File: src/rtl/pipeline_hazard_ctrl.sv
// ---------------------------------------------------------------------------
// pipeline_hazard_ctrl
//
// Central stall/flush sequencer for a 5-stage RV32I pipeline.
//
// It decides, each cycle, which pipeline registers load, which load a bubble,
// and whether the PC advances. The inputs it uses are:
//   - ID/EX operand info, to detect load-use hazards
//   - the EX redirect (taken branch or jump)
//   - the MEM-stage data-memory handshake
//
// A small FSM (RUN / MEM_WAIT / ERROR) tracks how long MEM has been waiting on
// data memory. If the wait goes past TIMEOUT cycles, the FSM freezes the
// pipeline and raises a sticky error until the next reset.
//
// Parameters
//   TIMEOUT  max consecutive cycles MEM may wait on dmem_ready (>= 1)
//   CNT_W    width of the saturating performance counters
//
// Ports
//   clk, reset                   clock, synchronous active-high reset
//   id_rs1/id_rs2, id_use_rs1/2  source operands of the instruction in ID
//   ex_mem_read, ex_rd           load-in-EX flag and its destination
//   ex_redirect                  EX resolved a taken branch/jump
//   mem_req, dmem_ready          MEM-stage data-memory handshake
//   pc_en, *_en, *_flush         per-register load enables / bubble strobes
//   mem_timeout                  sticky memory-wait timeout error
//   stall_cycles                 cycles with pc_en = 0 (saturating)
//   flush_events                 cycles where a redirect was acted on (saturating)
// ---------------------------------------------------------------------------
module pipeline_hazard_ctrl #(
    parameter int TIMEOUT = 16,
    parameter int CNT_W   = 32
) (
    input  logic             clk,
    input  logic             reset,
    input  logic [4:0]       id_rs1,
    input  logic [4:0]       id_rs2,
    input  logic             id_use_rs1,
    input  logic             id_use_rs2,
    input  logic             ex_mem_read,
    input  logic [4:0]       ex_rd,
    input  logic             ex_redirect,
    input  logic             mem_req,
    input  logic             dmem_ready,
    output logic             pc_en,
    output logic             if_id_en,
    output logic             if_id_flush,
    output logic             id_ex_en,
    output logic             id_ex_flush,
    output logic             ex_mem_en,
    output logic             mem_wb_en,
    output logic             mem_wb_flush,
    output logic             mem_timeout,
    output logic [CNT_W-1:0] stall_cycles,
    output logic [CNT_W-1:0] flush_events
);

    localparam int                WAIT_W    = $clog2(TIMEOUT + 1);
    localparam logic [WAIT_W-1:0] TIMEOUT_V = WAIT_W'(TIMEOUT);
    localparam logic [CNT_W-1:0]  CNT_MAX   = {CNT_W{1'b1}};

    typedef enum logic [1:0] {
        ST_RUN      = 2'd0,
        ST_MEM_WAIT = 2'd1,
        ST_ERROR    = 2'd2
    } state_t;

    state_t            state_q,        state_d;
    logic [WAIT_W-1:0] wait_cnt_q,     wait_cnt_d;
    logic              mem_timeout_q,  mem_timeout_d;
    logic [CNT_W-1:0]  stall_cycles_q, stall_cycles_d;
    logic [CNT_W-1:0]  flush_events_q, flush_events_d;

    logic load_use;
    logic mem_stall;
    logic redirect_fire;

    // Register x0 never creates a hazard.
    assign load_use  = ex_mem_read && (ex_rd != 5'd0) &&
                       ((id_use_rs1 && (id_rs1 == ex_rd)) ||
                        (id_use_rs2 && (id_rs2 == ex_rd)));
    assign mem_stall = mem_req && !dmem_ready;

    // -----------------------------------------------------------------------
    // Control decode (priority order) and next-state logic.
    // -----------------------------------------------------------------------
    always_comb begin
        pc_en          = 1'b1;
        if_id_en       = 1'b1;
        if_id_flush    = 1'b0;
        id_ex_en       = 1'b1;
        id_ex_flush    = 1'b0;
        ex_mem_en      = 1'b1;
        mem_wb_en      = 1'b1;
        mem_wb_flush   = 1'b0;
        redirect_fire  = 1'b0;
        state_d        = state_q;
        wait_cnt_d     = wait_cnt_q;
        mem_timeout_d  = mem_timeout_q;
        stall_cycles_d = stall_cycles_q;
        flush_events_d = flush_events_q;

        if (reset) begin
            // Let every pipeline register see its own reset: all enables
            // stay high and no flushes are issued.
        end else if (state_q == ST_ERROR) begin
            pc_en     = 1'b0;
            if_id_en  = 1'b0;
            id_ex_en  = 1'b0;
            ex_mem_en = 1'b0;
            mem_wb_en = 1'b0;
        end else if (mem_stall) begin
            // Hold everything up to MEM. A bubble goes into WB so the stalled
            // instruction does not write back twice. EX is held, so any
            // redirect there is seen again once memory completes.
            pc_en        = 1'b0;
            if_id_en     = 1'b0;
            id_ex_en     = 1'b0;
            ex_mem_en    = 1'b0;
            mem_wb_flush = 1'b1;
        end else if (ex_redirect) begin
            // Instructions in IF and ID are on the wrong path. That is why a
            // coincident load-use hazard does not matter here.
            if_id_flush   = 1'b1;
            id_ex_flush   = 1'b1;
            redirect_fire = 1'b1;
        end else if (load_use) begin
            pc_en       = 1'b0;
            if_id_en    = 1'b0;
            id_ex_flush = 1'b1;
        end

        case (state_q)
            ST_RUN: begin
                if (mem_stall) begin
                    state_d    = ST_MEM_WAIT;
                    wait_cnt_d = WAIT_W'(1);
                end
            end
            ST_MEM_WAIT: begin
                if (mem_stall) begin
                    if (wait_cnt_q == TIMEOUT_V) begin
                        state_d       = ST_ERROR;
                        mem_timeout_d = 1'b1;
                    end else begin
                        wait_cnt_d = wait_cnt_q + WAIT_W'(1);
                    end
                end else begin
                    state_d    = ST_RUN;
                    wait_cnt_d = '0;
                end
            end
            ST_ERROR: begin
                state_d = ST_ERROR;
            end
            default: begin
                state_d    = ST_RUN;
                wait_cnt_d = '0;
            end
        endcase

        if (!pc_en && (stall_cycles_q != CNT_MAX)) begin
            stall_cycles_d = stall_cycles_q + CNT_W'(1);
        end
        if (redirect_fire && (flush_events_q != CNT_MAX)) begin
            flush_events_d = flush_events_q + CNT_W'(1);
        end
    end

    always_ff @(posedge clk) begin
        if (reset) begin
            state_q        <= ST_RUN;
            wait_cnt_q     <= '0;
            mem_timeout_q  <= 1'b0;
            stall_cycles_q <= '0;
            flush_events_q <= '0;
        end else begin
            state_q        <= state_d;
            wait_cnt_q     <= wait_cnt_d;
            mem_timeout_q  <= mem_timeout_d;
            stall_cycles_q <= stall_cycles_d;
            flush_events_q <= flush_events_d;
        end
    end

    assign mem_timeout  = mem_timeout_q;
    assign stall_cycles = stall_cycles_q;
    assign flush_events = flush_events_q;

endmodule

File: config.mk
export PLATFORM = asap7
export DESIGN_NAME = pipeline_hazard_ctrl
export DESIGN_NICKNAME = d
export VERILOG_FILES = /design/src/rtl/pipeline_hazard_ctrl.sv
export SDC_FILE = /design/constraint.sdc
export NUM_CORES = 1
export LEC_CHECK = 0
export BUFFER_PORTS_ARGS = -buffer_cell BUFx2_ASAP7_75t_R
export CAP_MARGIN = 30
export CELL_PAD_IN_SITES_DETAIL_PLACEMENT = 1
export CELL_PAD_IN_SITES_GLOBAL_PLACEMENT = 1
export CORE_AREA = 1 1 19.3 12.2
export CORNER = BC
export DETAILED_ROUTE_END_ITERATION = 6
export DIE_AREA = 0 0 20.3 13.2
export HOLD_SLACK_MARGIN = 3.0
export PLACE_DENSITY = 0.64
export SYNTH_ARGS = -nofsm -noshare
export SYNTH_HDL_FRONTEND = slang
export SYNTH_SLANG_ARGS = --single-unit
File: constraint.sdc
# times in ps, capacitances in fF
create_clock -name clk -period 260 [get_ports clk]
set_input_delay 26 -clock clk [delete_from_list [all_inputs] [get_ports clk]]
set_output_delay 26 -clock clk [all_outputs]
set_load 3 [all_outputs]
==> results of run 1 <==
-- power groups by stage --
stage	Clock [W]	Sequential (W)	Combinational, W
after floorplan	0	0.000436	0.0000472
after global placement	0	0.000435	0.0000638
after detailed placement	0	0.000435	0.0000646
after CTS	0.000322	0.000419	0.0000658
after global routing	0.000335	0.000419	0.0000685
final	0.000316	0.000419	0.0000654
-- critical path: stages, from the launching register on --
cell and delay [ps]:
DFFHQNx1 43, OR5x1 42, OR5x1 36, OR4x2 47, NAND3x2 30, OR3x1 21, AND3x1 19
-- what timing repair did --
| action | CTS | global route |
|---|---|---|
| setup endpoints to repair | 2 | 2 |
| gates cloned | 0 | 0 |
| resized for setup | 1 | 2 |
| endpoints found under the hold margin | 3 | 0 |
| setup buffers | 0 | 0 |
| hold buffers | 3 | 0 |
-- synthesized netlist by cell type --
library cell and n:
NAND3x2 1, BUFx3 1, XNOR2x2 19, NOR2x1 16
AND3x2 1, XOR2x2 1, AO21x1 29, AOI21x1 13
NAND2x1 12, AOI211x1 6, OA21x2 17, OR5x1 10
NOR3x1 7, OAI22x1 1, AOI221x1 3, AND3x1 24
OA211x2 26, AND4x1 14, AO32x1 2, OAI21x1 13
NAND2x2 1, BUFx6f 3, BUFx2 22, OR3x1 26
OR4x1 19, OR2x2 9, AO221x1 1, AND5x1 1
DFFHQNx1 72, AND2x2 17, AO31x2 2, NAND3x1 2
INVx1 85, OA31x2 1
-- layer usage --
| metal | GRT usage [%] | share of wire [%] |
|---|---|---|
| M4 | 3.13 | 10 |
| M3 | 11.6 | 41 |
| M6 | 0 | 0 |
| M7 | 0 | 0 |
| M5 | 1.85 | 2.6 |
| M2 | 17.6 | 46 |
-- cell families (layout without fill, tap and decap cells) --
group | count (synthesis) | in the layout | synth area share, %
compound gates | 114 | 114 | 22.4
flops | 72 | 72 | 35.6
buf+inv | 111 | 239 | 9.91
simple gates | 160 | 160 | 26.7
xor+xnor | 20 | 20 | 5.44
-- sequential cells by signal, summed over array words and instances (netlist names) --
register,count
mem_timeout,1
state_q,2
flush_events,32
stall_cycles,32
wait_cnt_q,5
-- worst max path at each step --
stage                                          to  slack [ps]
detailed placement  flush_events[14]$_SDFFE_PP0P_          -4
global route                             if_id_en         0.5
global placement     flush_events[8]$_SDFFE_PP0P_          -1
floorplan           flush_events[24]$_SDFFE_PP0P_           4
finish              flush_events[22]$_SDFFE_PP0P_           9
CTS                                      if_id_en           7
-- metrics by stage --
step           instance area (um^2)  hold WS, ps  cells
6_report                       71.8         12.3    687
5_1_grt                        71.8         9.98    687
4_1_cts                        71.7         9.66    687
3_5_place_dp                   69.7         36.4    668
3_3_place_gp                   69.7         36.6    668
2_1_floorplan                  59.0         35.3    477
-- layout make-up --
cell class                 count  area, um^2
fill                        1225         130
multi-input combinational    294        32.2
sequential                    72        21.0
clock buffer                  13        1.57
clock inverter                 3       0.262
inverter                      85        3.72
timing repair buffer         138        10.7
tap                           82        2.39
==> qor.yml, run 1 <==
logic_synthesis:
  synth_top_cell_by_area: "DFFHQNx1"
  yosysUniqueCellTypes: 34
  yosys.area.top_type_share_pct: 35.6
  netlist_area_um2: 59.0
  ys_warn_count: 1
  synthCells: 477
  synth.net_count: 500
  synth-seq-area-share_pct: 35.6
  syn_area_per_cell_um2: 0.124
  yosys_register_bits: 72
  ys_top_cells_by_area: "DFFHQNx1 (36%), INVx1 (6.3%), XNOR2x2 (5.2%)"
detailed_routing:
  wl_m4_um: 158
  drtIter0Drc: 158
  vias: 4867
  firstDrtPassIters: 4
  drc_errors: 0
  wl_mm: 1.51
  avgViaCountPerCell: 7.08
  routedWlPerCell_um: 2.20
  wl_m3_um: 622
  wl_m2_um: 689
  ant_nets: 0
power:
  power.total_w: 0.000801
  pwr-share-seq_pct: 52.3
  p_switching_w: 0.000198
  pwr-share-comb_pct: 8.2
  power.density_mw_per_mm2: 11200
  irDropWorstVdd_uv: 3490
  swShare_pct: 24.7
  clock_power_share_pct: 39.5
  power.internal_w: 0.000603
  leakage_nw: 48.2
grt:
  grt_max_degree: 48
  grt_pass1_wl_mm: 2.38
  grt_pass1_vias: 4643
  grt.overflow.total: 0
  grt_use_total_pct: 6.91
finish:
  post-route-util_pct: 35.5
  mostFrequentLayoutCells: "BUFx2 (99), INVx1 (85), DFFHQNx1 (72)"
  drive_above_1_share_pct: 41.3
  area_growth_pct: 21.7
  final_net_count: 623
  diodes: 0
  final_common_cell: "BUFx2"
run_status:
  status: "finished clean"
sta:
  maxSlewHeadroom_pct: 71.4
  final.min_clock_period_ps: 251
  skew_ps: 4.06
  period_share_pct: 96.7
  hold_viol: 0
  tightest_slew_ps: 91.6
  rsz0062_at_grt: "no"
  timing.final.ws_setup_ps: 8.51
  finalSetupTns_ps: 0
  timing.fmax_mhz: 3980
  slew_viol_final: 0
  setup_violations: 0
cts:
  clock_path_buffers: 2
  cts.sinks: 72
  clk_pin_slew_worst_paths_ps: 20
  clk_latency_ps: 49
  cts_tree: "built"
  numCtsBuffers: 9
  clockRootBuffer: "BUFx4"
  cts.htree.levels: 3
worst_setup_path:
  reg2reg_from: "flush_events[3]$_SDFFE_PP0P_"
  crit_path_end_kind: "flip-flop"
  startpoint_type: "flip-flop"
  cp_data_required_time_ps: 299
  worst-path-max-fanout: 9
  ff2ff_setup_slack_ps: 9
  worstSetupPathType: "reg -> reg"
  r2r-end: "flush_events[22]$_SDFFE_PP0P_"
  cp.arrival_ps: 291
  r2r.worst_path.cells: 6
  startpoint: "flush_events[3]$_SDFFE_PP0P_"
die:
  die_x_um: 20.3
  ios: 96
  row_count: 41
  start_util_pct: 29.2
  dieArea_um2: 268
  core_um2: 202
  die_y_um: 13.2
worst_hold_path:
  min_path_cells: 4
  min_from: "dmem_ready"
  holdPathEnd: "state_q[0]$_SDFFE_PP0P_"
  holdCritPathClass: "in -> reg"
placed_design:
  gp_congestion: 0.544
  place_hpwl_mm: 1.18
  dp_slack_ps: -3.71
  place.port_buffers: 95
job:
  drv_cap: 0
No activity file was read; power rests on OpenSTA's default activity.
==> run 2, diff against run 1 <==
ABC_AREA = 1   (was unset)
CORE_AREA = 1 1 21.7 13.7   (was 1 1 19.3 12.2)
DIE_AREA = 0 0 22.7 14.7   (was 0 0 20.3 13.2)
PLACE_DENSITY = 0.62   (was 0.64)
SETUP_SLACK_MARGIN = 50.0   (was unset)
==> run 2 against run 1 <==
Sequential cell count is the same. Area after synthesis grew 29%. Largest cell class unchanged. Fmax grew 11%. Sequential power grew 1%. First-iteration DRC count shrank 50%. Highest routed layer unchanged. Final cell count grew 32%.
==> qor.yml, run 2 <==
placed_design:
  place.port_buffers: 95  # unchanged
  gp_congestion: 0.566  # was 0.544
  dp_slack_ps: 6.66  # was -3.71 ps
  place_hpwl_mm: 1.40  # was 1.18 mm
  post_dp_cell_area_um2: 87.0  # was 69.7 um^2
worst_setup_path:
  ff2ff_setup_slack_ps: 33  # was 9 ps
  crit_path_end_kind: "flip-flop"  # unchanged
  reg2reg_from: "stall_cycles[0]$_SDFFE_PP0P_"  # was flush_events[3]$_SDFFE_PP0P_
  cp.arrival_ps: 262  # was 291 ps
  worstSetupPathType: "reg -> reg"  # unchanged
  startpoint_type: "flip-flop"  # unchanged
  cp_data_required_time_ps: 295  # was 299 ps
  worst-path-max-fanout: 15  # was 9
  r2r.worst_path.cells: 9  # was 6
  startpoint: "stall_cycles[0]$_SDFFE_PP0P_"  # was flush_events[3]$_SDFFE_PP0P_
sta:
  timing.fmax_mhz: 4410  # was 3980 MHz
  whs_ps: 18.8  # was 12.3 ps
  final.min_clock_period_ps: 227  # was 251 ps
  hold_viol: 0  # unchanged
  skew_ps: 3.39  # was 4.06 ps
  period_share_pct: 87.2  # was 96.7%
  setup_violations: 0  # unchanged
  maxSlewHeadroom_pct: 59.4  # was 71.4%
  finalSetupTns_ps: 0  # unchanged
  tightest_slew_ps: 130  # was 91.6 ps
  slew_viol_final: 0  # unchanged
  rsz0062_at_grt: "yes"  # was no
  timing.final.ws_setup_ps: 33.2  # was 8.51 ps
worst_hold_path:
  min_from: "reset"  # was dmem_ready
  holdCritPathClass: "in -> reg"  # unchanged
  min_path_cells: 3  # was 4
power:
  power.total_w: 0.000822  # was 0.000801 W
  irDropWorstVdd_uv: 3320  # was 3490 uV
  power.density_mw_per_mm2: 8340  # was 11200 mW/mm^2
  leakage_nw: 70.8  # was 48.2 nW
  pwr-share-comb_pct: 15.4  # was 8.2%
  swShare_pct: 27.4  # was 24.7%
  power.internal_w: 0.000596  # was 0.000603 W
  clock_power_share_pct: 33.0  # was 39.5%
  pwr-share-seq_pct: 51.7  # was 52.3%
  p_switching_w: 0.000226  # was 0.000198 W
detailed_routing:
  vias: 6000  # was 4867
  drc_errors: 0  # unchanged
  drtIter0Drc: 79  # was 158
  ant_nets: 0  # unchanged
  routedWlPerCell_um: 2.12  # was 2.20 um
  firstDrtPassIters: 3  # was 4
  avgViaCountPerCell: 6.63  # was 7.08
  wl_mm: 1.92  # was 1.51 mm
run_status:
  status: "finished clean"  # unchanged
cts:
  cts.htree.levels: 3  # unchanged
  hold_buffers: 0  # was 3
  clock_path_buffers: 2  # unchanged
  clk_latency_ps: 48  # was 49 ps
  clk_pin_slew_worst_paths_ps: 17  # was 20 ps
  cts_tree: "built"  # unchanged
  cts.sinks: 72  # unchanged
  clockRootBuffer: "BUFx4"  # unchanged
  numCtsBuffers: 9  # unchanged
logic_synthesis:
  yosysUniqueCellTypes: 34  # unchanged
  netlist_area_um2: 75.9  # was 59.0 um^2
  ys_warn_count: 1  # unchanged
  syn_area_per_cell_um2: 0.119  # was 0.124 um^2
  synthCells: 638  # was 477
  synth.net_count: 661  # was 500
  synthFlopType: "DFFHQNx1"  # unchanged
  yosys.area.top_type_share_pct: 27.7  # was 35.6%
  yosys_register_bits: 72  # unchanged
  synth_top_cell_by_area: "DFFHQNx1"  # unchanged
  synth-seq-area-share_pct: 27.7  # was 35.6%
  ys_top_cells_by_area: "DFFHQNx1 (28%), NAND2x1 (11%), AOI21x1 (11%)"  # was DFFHQNx1 (36%), INVx1 (6.3%), XNOR2x2 (5.2%)
  synthTopCellsByCount: "INVx1 (95), NAND2x1 (95), DFFHQNx1 (72), AOI21x1 (70), NOR2x1 (63)"  # was INVx1 (85), DFFHQNx1 (72), AO21x1 (29), OA211x2 (26), OR3x1 (26)
  async_flop_share_pct: 0  # unchanged
grt:
  grt_pass1_vias: 5773  # was 4643
  grt_use_total_pct: 7.14  # was 6.91%
  grt_pass1_wl_mm: 2.98  # was 2.38 mm
  grt.overflow.total: 0  # unchanged
  grt_max_degree: 33  # was 48
finish:
  final_net_count: 832  # was 623
  diodes: 0  # unchanged
  mostFrequentLayoutCells: "BUFx2 (95), INVx1 (92), AOI21x1 (70)"  # was BUFx2 (99), INVx1 (85), DFFHQNx1 (72)
  drive_above_1_share_pct: 44.3  # was 41.3%
  stdcell_area_um2: 98.6  # was 71.8 um^2
  final_common_cell: "BUFx2"  # unchanged
  area_growth_pct: 29.9  # was 21.7%
  nFillCells: 1560  # was 1225
die:
  ios: 96  # unchanged
  dieArea_um2: 334  # was 268 um^2
  row_count: 46  # was 41
  die_y_um: 14.7  # was 13.2 um
  start_util_pct: 29.6  # was 29.2%
  core_um2: 256  # was 202 um^2
  die_x_um: 22.7  # was 20.3 um
job:
  drv_cap: 0  # unchanged
-- run 2: cell families (layout without fill, tap and decap cells) --
| group | Yosys count | after routing | synth area share (%) |
|---|---|---|---|
| buffers and inverters | 127 | 301 | 9.72 |
| XOR/XNOR | 36 | 36 | 7.61 |
| AO/OA/AOI/OAI | 153 | 153 | 22.6 |
| AND/OR/NAND/NOR | 250 | 251 | 32.4 |
| flip-flops | 72 | 72 | 27.7 |
-- run 2: layout make-up --
class	count	area, um^2	area share (%)
tap	92	2.68	2.72
timing repair buffer	184	16.9	17.2
clock buffer	15	1.44	1.46
sequential	72	21.1	21.4
inverter	102	4.72	4.79
multi-input combinational	440	51.7	52.5
-- run 2: routing by layer --
| metal | track usage [%] | wire [um] |
|---|---|---|
| M7 | 0 | 0 |
| M6 | 0 | 0 |
| M5 | 2.09 | 73 |
| M4 | 2.56 | 145 |
| M3 | 12.5 | 830 |
| M2 | 17.8 | 866 |
-- run 2: power groups by stage --
stage	sequential, W	clock [W]	combinational (W)
2_1_floorplan	0.000440	0	0.0000845
3_3_place_gp	0.000441	0	0.000101
3_5_place_dp	0.000441	0	0.000102
4_1_cts	0.000425	0.000278	0.000120
5_1_grt	0.000424	0.000293	0.000131
6_report	0.000425	0.000271	0.000126
-- run 2: critical path, cell delays in order (launching register included) --
cell      delay (ps)
DFFHQNx1          44
NOR2x1            18
NAND2x2           18
NOR3x2            21
NAND3x2           19
NOR3x2            15
AOI21x1           18
BUFx10            24
NAND2x2            9
AOI21x1            9
-- run 2: path summary, 6_finish.rpt --
path                                                       to
worst max-delay path            stall_cycles[22]$_SDFFE_PP0P_
worst min-delay path               wait_cnt_q[4]$_SDFFE_PP0P_
worst max register to register  stall_cycles[22]$_SDFFE_PP0P_
worst min register to register   flush_events[4]$_SDFFE_PP0P_
-- run 2: metrics by stage --
step / cells / util, %
floorplan: 638 / -
global placement: 817 / 33.9
detailed placement: 817 / 33.9
CTS: 885 / 37.2
global route: 905 / 38.5
finish: 905 / 38.5
-- run 2: timing repair --
action                                  in CTS  in global routing
setup buffers                               48                 20
endpoints found under the setup margin      66                 67
cloned                                       5                  0
resized for setup                           49                 27
pin swaps                                   22                 32
==> run 3, diff against run 2 <==
REMOVE_ABC_BUFFERS = 1   (was unset)
==> run 3 against run 2 <==
Die area unchanged. Combinational power down 7%. Clock skew down 0.40 ps. Count of clock-buffer cells in the layout unchanged. Worst hold slack worse by 2.8 ps. Cell area down 1.8%. Fmax down 0.28%. Register-to-register slack about the same. Critical path depth unchanged. Clock power up 23%. Sequential share of layout area up 0.36 points. Largest cell class unchanged. Largest power group unchanged.
==> qor.yml, run 3 (synthesis results as in run 2) <==
finish:
  area_growth_pct: 27.6  # was 29.9%
  drive_above_1_share_pct: 40.6  # was 44.3%
  mostFrequentLayoutCells: "BUFx2 (95), INVx1 (88), NAND2x1 (72), BUFx3 (72), AOI21x1 (70)"  # was BUFx2 (95), INVx1 (92), AOI21x1 (70)
  diodes: 0  # unchanged
  final_common_cell: "BUFx2"  # unchanged
  final_net_count: 831  # was 832
  nFillCells: 1566  # was 1560
  stdcell_area_um2: 96.8  # was 98.6 um^2
detailed_routing:
  drtIter0Drc: 63  # was 79
  wl_m4_um: 125  # was 145 um
  vias: 5963  # was 6000
  avgViaCountPerCell: 6.59  # was 6.63
  wl_mm: 1.99  # was 1.92 mm
  drc_errors: 0  # unchanged
  wl_m3_um: 881  # was 830 um
  ant_nets: 0  # unchanged
  routedWlPerCell_um: 2.19  # was 2.12 um
  firstDrtPassIters: 3  # unchanged
  wl_m2_um: 926  # was 866 um
die:
  start_util_pct: 29.6  # unchanged
  core_um2: 256  # unchanged
  ios: 96  # unchanged
  die_y_um: 14.7  # unchanged
  dieArea_um2: 334  # unchanged
  die_x_um: 22.7  # unchanged
  row_count: 46  # unchanged
worst_setup_path:
  worst-path-max-fanout: 23  # was 15
  startpoint_type: "flip-flop"  # unchanged
  cp_slowest_stage_delay_ps: 43  # was 44 ps
  worstSetupPathType: "reg -> reg"  # unchanged
  cpLargestDelayFamily: "simple AND/OR/NAND/NOR gates"  # unchanged
  crit_slowest_cell: "DFFHQNx1"  # unchanged
  ff2ff_setup_slack_ps: 33  # about the same
  crit_path_end_kind: "flip-flop"  # unchanged
  critPathBufInv: 2  # was 1
  cp.arrival_ps: 271  # was 262 ps
  cp_data_required_time_ps: 303  # was 295 ps
  worstPathCellList: "NOR2x1 > NAND2x1 > NOR3x1 > NAND3x1 > NOR3x1 > BUFx3 > BUFx10 > OAI21x1 > AOI21x1"  # was NOR2x1 > NAND2x2 > NOR3x2 > NAND3x2 > NOR3x2 > AOI21x1 > BUFx10 > NAND2x2 > AOI21x1
  path_common_cell: "NOR3x1"
placed_design:
  place.port_buffers: 95  # unchanged
  gp_congestion: 0.558  # was 0.566
  place_hpwl_mm: 1.46  # was 1.40 mm
  post_dp_cell_area_um2: 85.3  # was 87.0 um^2
power:
  leakage_nw: 69.2  # was 70.8 nW
  power.density_mw_per_mm2: 9030  # was 8340 mW/mm^2
  p_switching_w: 0.000227  # was 0.000226 W
  power.internal_w: 0.000647  # was 0.000596 W
  irDropWorstVdd_uv: 2570  # was 3320 uV
  swShare_pct: 26.0  # was 27.4%
  pwr-share-comb_pct: 13.4  # was 15.4%
  clock_power_share_pct: 38.0  # was 33.0%
  pwr-share-seq_pct: 48.5  # was 51.7%
cts:
  clk_pin_slew_worst_paths_ps: 17  # about the same
  clockRootBuffer: "BUFx4"  # unchanged
  clk_latency_ps: 48  # about the same
  cts.sinks: 72  # unchanged
  clock_path_buffers: 2  # unchanged
  numCtsBuffers: 9  # unchanged
  cts.htree.levels: 3  # unchanged
  cts_tree: "built"  # unchanged
  hold_buffers: 0  # unchanged
sta:
  period_share_pct: 87.5  # was 87.2%
  slew_viol_final: 0  # unchanged
  tightest_slew_ps: 132  # was 130 ps
  final.min_clock_period_ps: 227  # about the same
  hold_viol: 0  # unchanged
  skew_ps: 2.99  # was 3.39 ps
  rsz0062_at_grt: "yes"  # unchanged
  timing.fmax_mhz: 4400  # was 4410 MHz
  setup_violations: 0  # unchanged
  maxSlewHeadroom_pct: 58.8  # was 59.4%
  finalSetupTns_ps: 0  # unchanged
grt:
  grt_pass1_vias: 5770  # was 5773
  grt_use_total_pct: 7.28  # was 7.14%
  grt.overflow.total: 0  # unchanged
  grt_max_degree: 53  # was 33
  grt_pass1_wl_mm: 3.03  # was 2.98 mm
job:
  drv_cap: 0  # unchanged
run_status:
  status: "finished clean"  # unchanged
worst_hold_path:
  holdCritPathClass: "in -> reg"  # unchanged
## run 3: cell count changes in the layout (fill, tap and decap cells not counted), sizes merged
| cell | previous run | this run |
|---|---|---|
| CKINVDC | 0 | 1 |
| NOR2 | 68 | 67 |
## run 3: power by group through the flow
stage	clock, W	combinational [W]	sequential (W)
after floorplan	0	0.0000619	0.000440
after global placement	0	0.0000994	0.000440
after detailed placement	0	0.000101	0.000441
after CTS	0.000339	0.000113	0.000424
after global routing	0.000353	0.000123	0.000424
final	0.000333	0.000117	0.000425
## run 3: layer usage
metal  GRT usage (%)  part of all wire, %
M7                 0                    0
M6                 0                    0
M5              1.71                  2.7
M4              2.21                  6.3
M3              13.0                   44
M2              18.6                   47
## run 3: layout make-up
class | count | area, um^2 | area share, %
Multi-Input combinational cell | 439 | 49.5 | 51.1
Sequential cell | 72 | 21.0 | 21.7
Timing Repair Buffer | 184 | 16.7 | 17.2
Inverter | 102 | 5.02 | 5.18
Tap cell | 92 | 2.68 | 2.77
Clock buffer | 15 | 1.84 | 1.90
Clock inverter | 1 | 0.0729 | 0.0753
## run 3: timing repair
| action | 4_1_cts | 5_1_grt |
|---|---|---|
| setup buffers | 39 | 25 |
| pin swaps | 28 | 25 |
| cloned | 2 | 2 |
| endpoints found under the setup margin | 67 | 65 |
| gates resized for setup | 43 | 30 |
## run 3: worst paths after layout
| kind | start | to | depth (start not counted) |
|---|---|---|---|
| setup / recovery | stall_cycles[6]$_SDFFE_PP0P_ | stall_cycles[13]$_SDFFE_PP0P_ | 9 |
| hold reg to reg | flush_events[4]$_SDFFE_PP0P_ | flush_events[4]$_SDFFE_PP0P_ | 1 |
| setup reg to reg | stall_cycles[6]$_SDFFE_PP0P_ | stall_cycles[13]$_SDFFE_PP0P_ | 9 |
| hold / removal | reset | wait_cnt_q[4]$_SDFFE_PP0P_ | 3 |
## run 3: through the flow
step / util, % / worst slack (ps) / std cells / hold slack [ps] / total power (W)
global route: 37.8 / 29.4 / 905 / 16.7 / 0.000900
CTS: 36.3 / 39.2 / 878 / 15.8 / 0.000877
global placement: 33.3 / 8.55 / 821 / 38.6 / 0.000540
detailed placement: 33.3 / 4.15 / 821 / 40.1 / 0.000541
finish: 37.8 / 32.6 / 905 / 16.0 / 0.000874
floorplan: - / -174 / 613 / 20.7 / 0.000502
## run 3: worst reg2reg max path: stages, from the launching register on
cell and delay, ps:
DFFHQNx1 43, NOR2x1 15, NAND2x1 17, NOR3x1 18
NAND3x1 21, NOR3x1 19, BUFx3 19, BUFx10 20
OAI21x1 41, AOI21x1 10
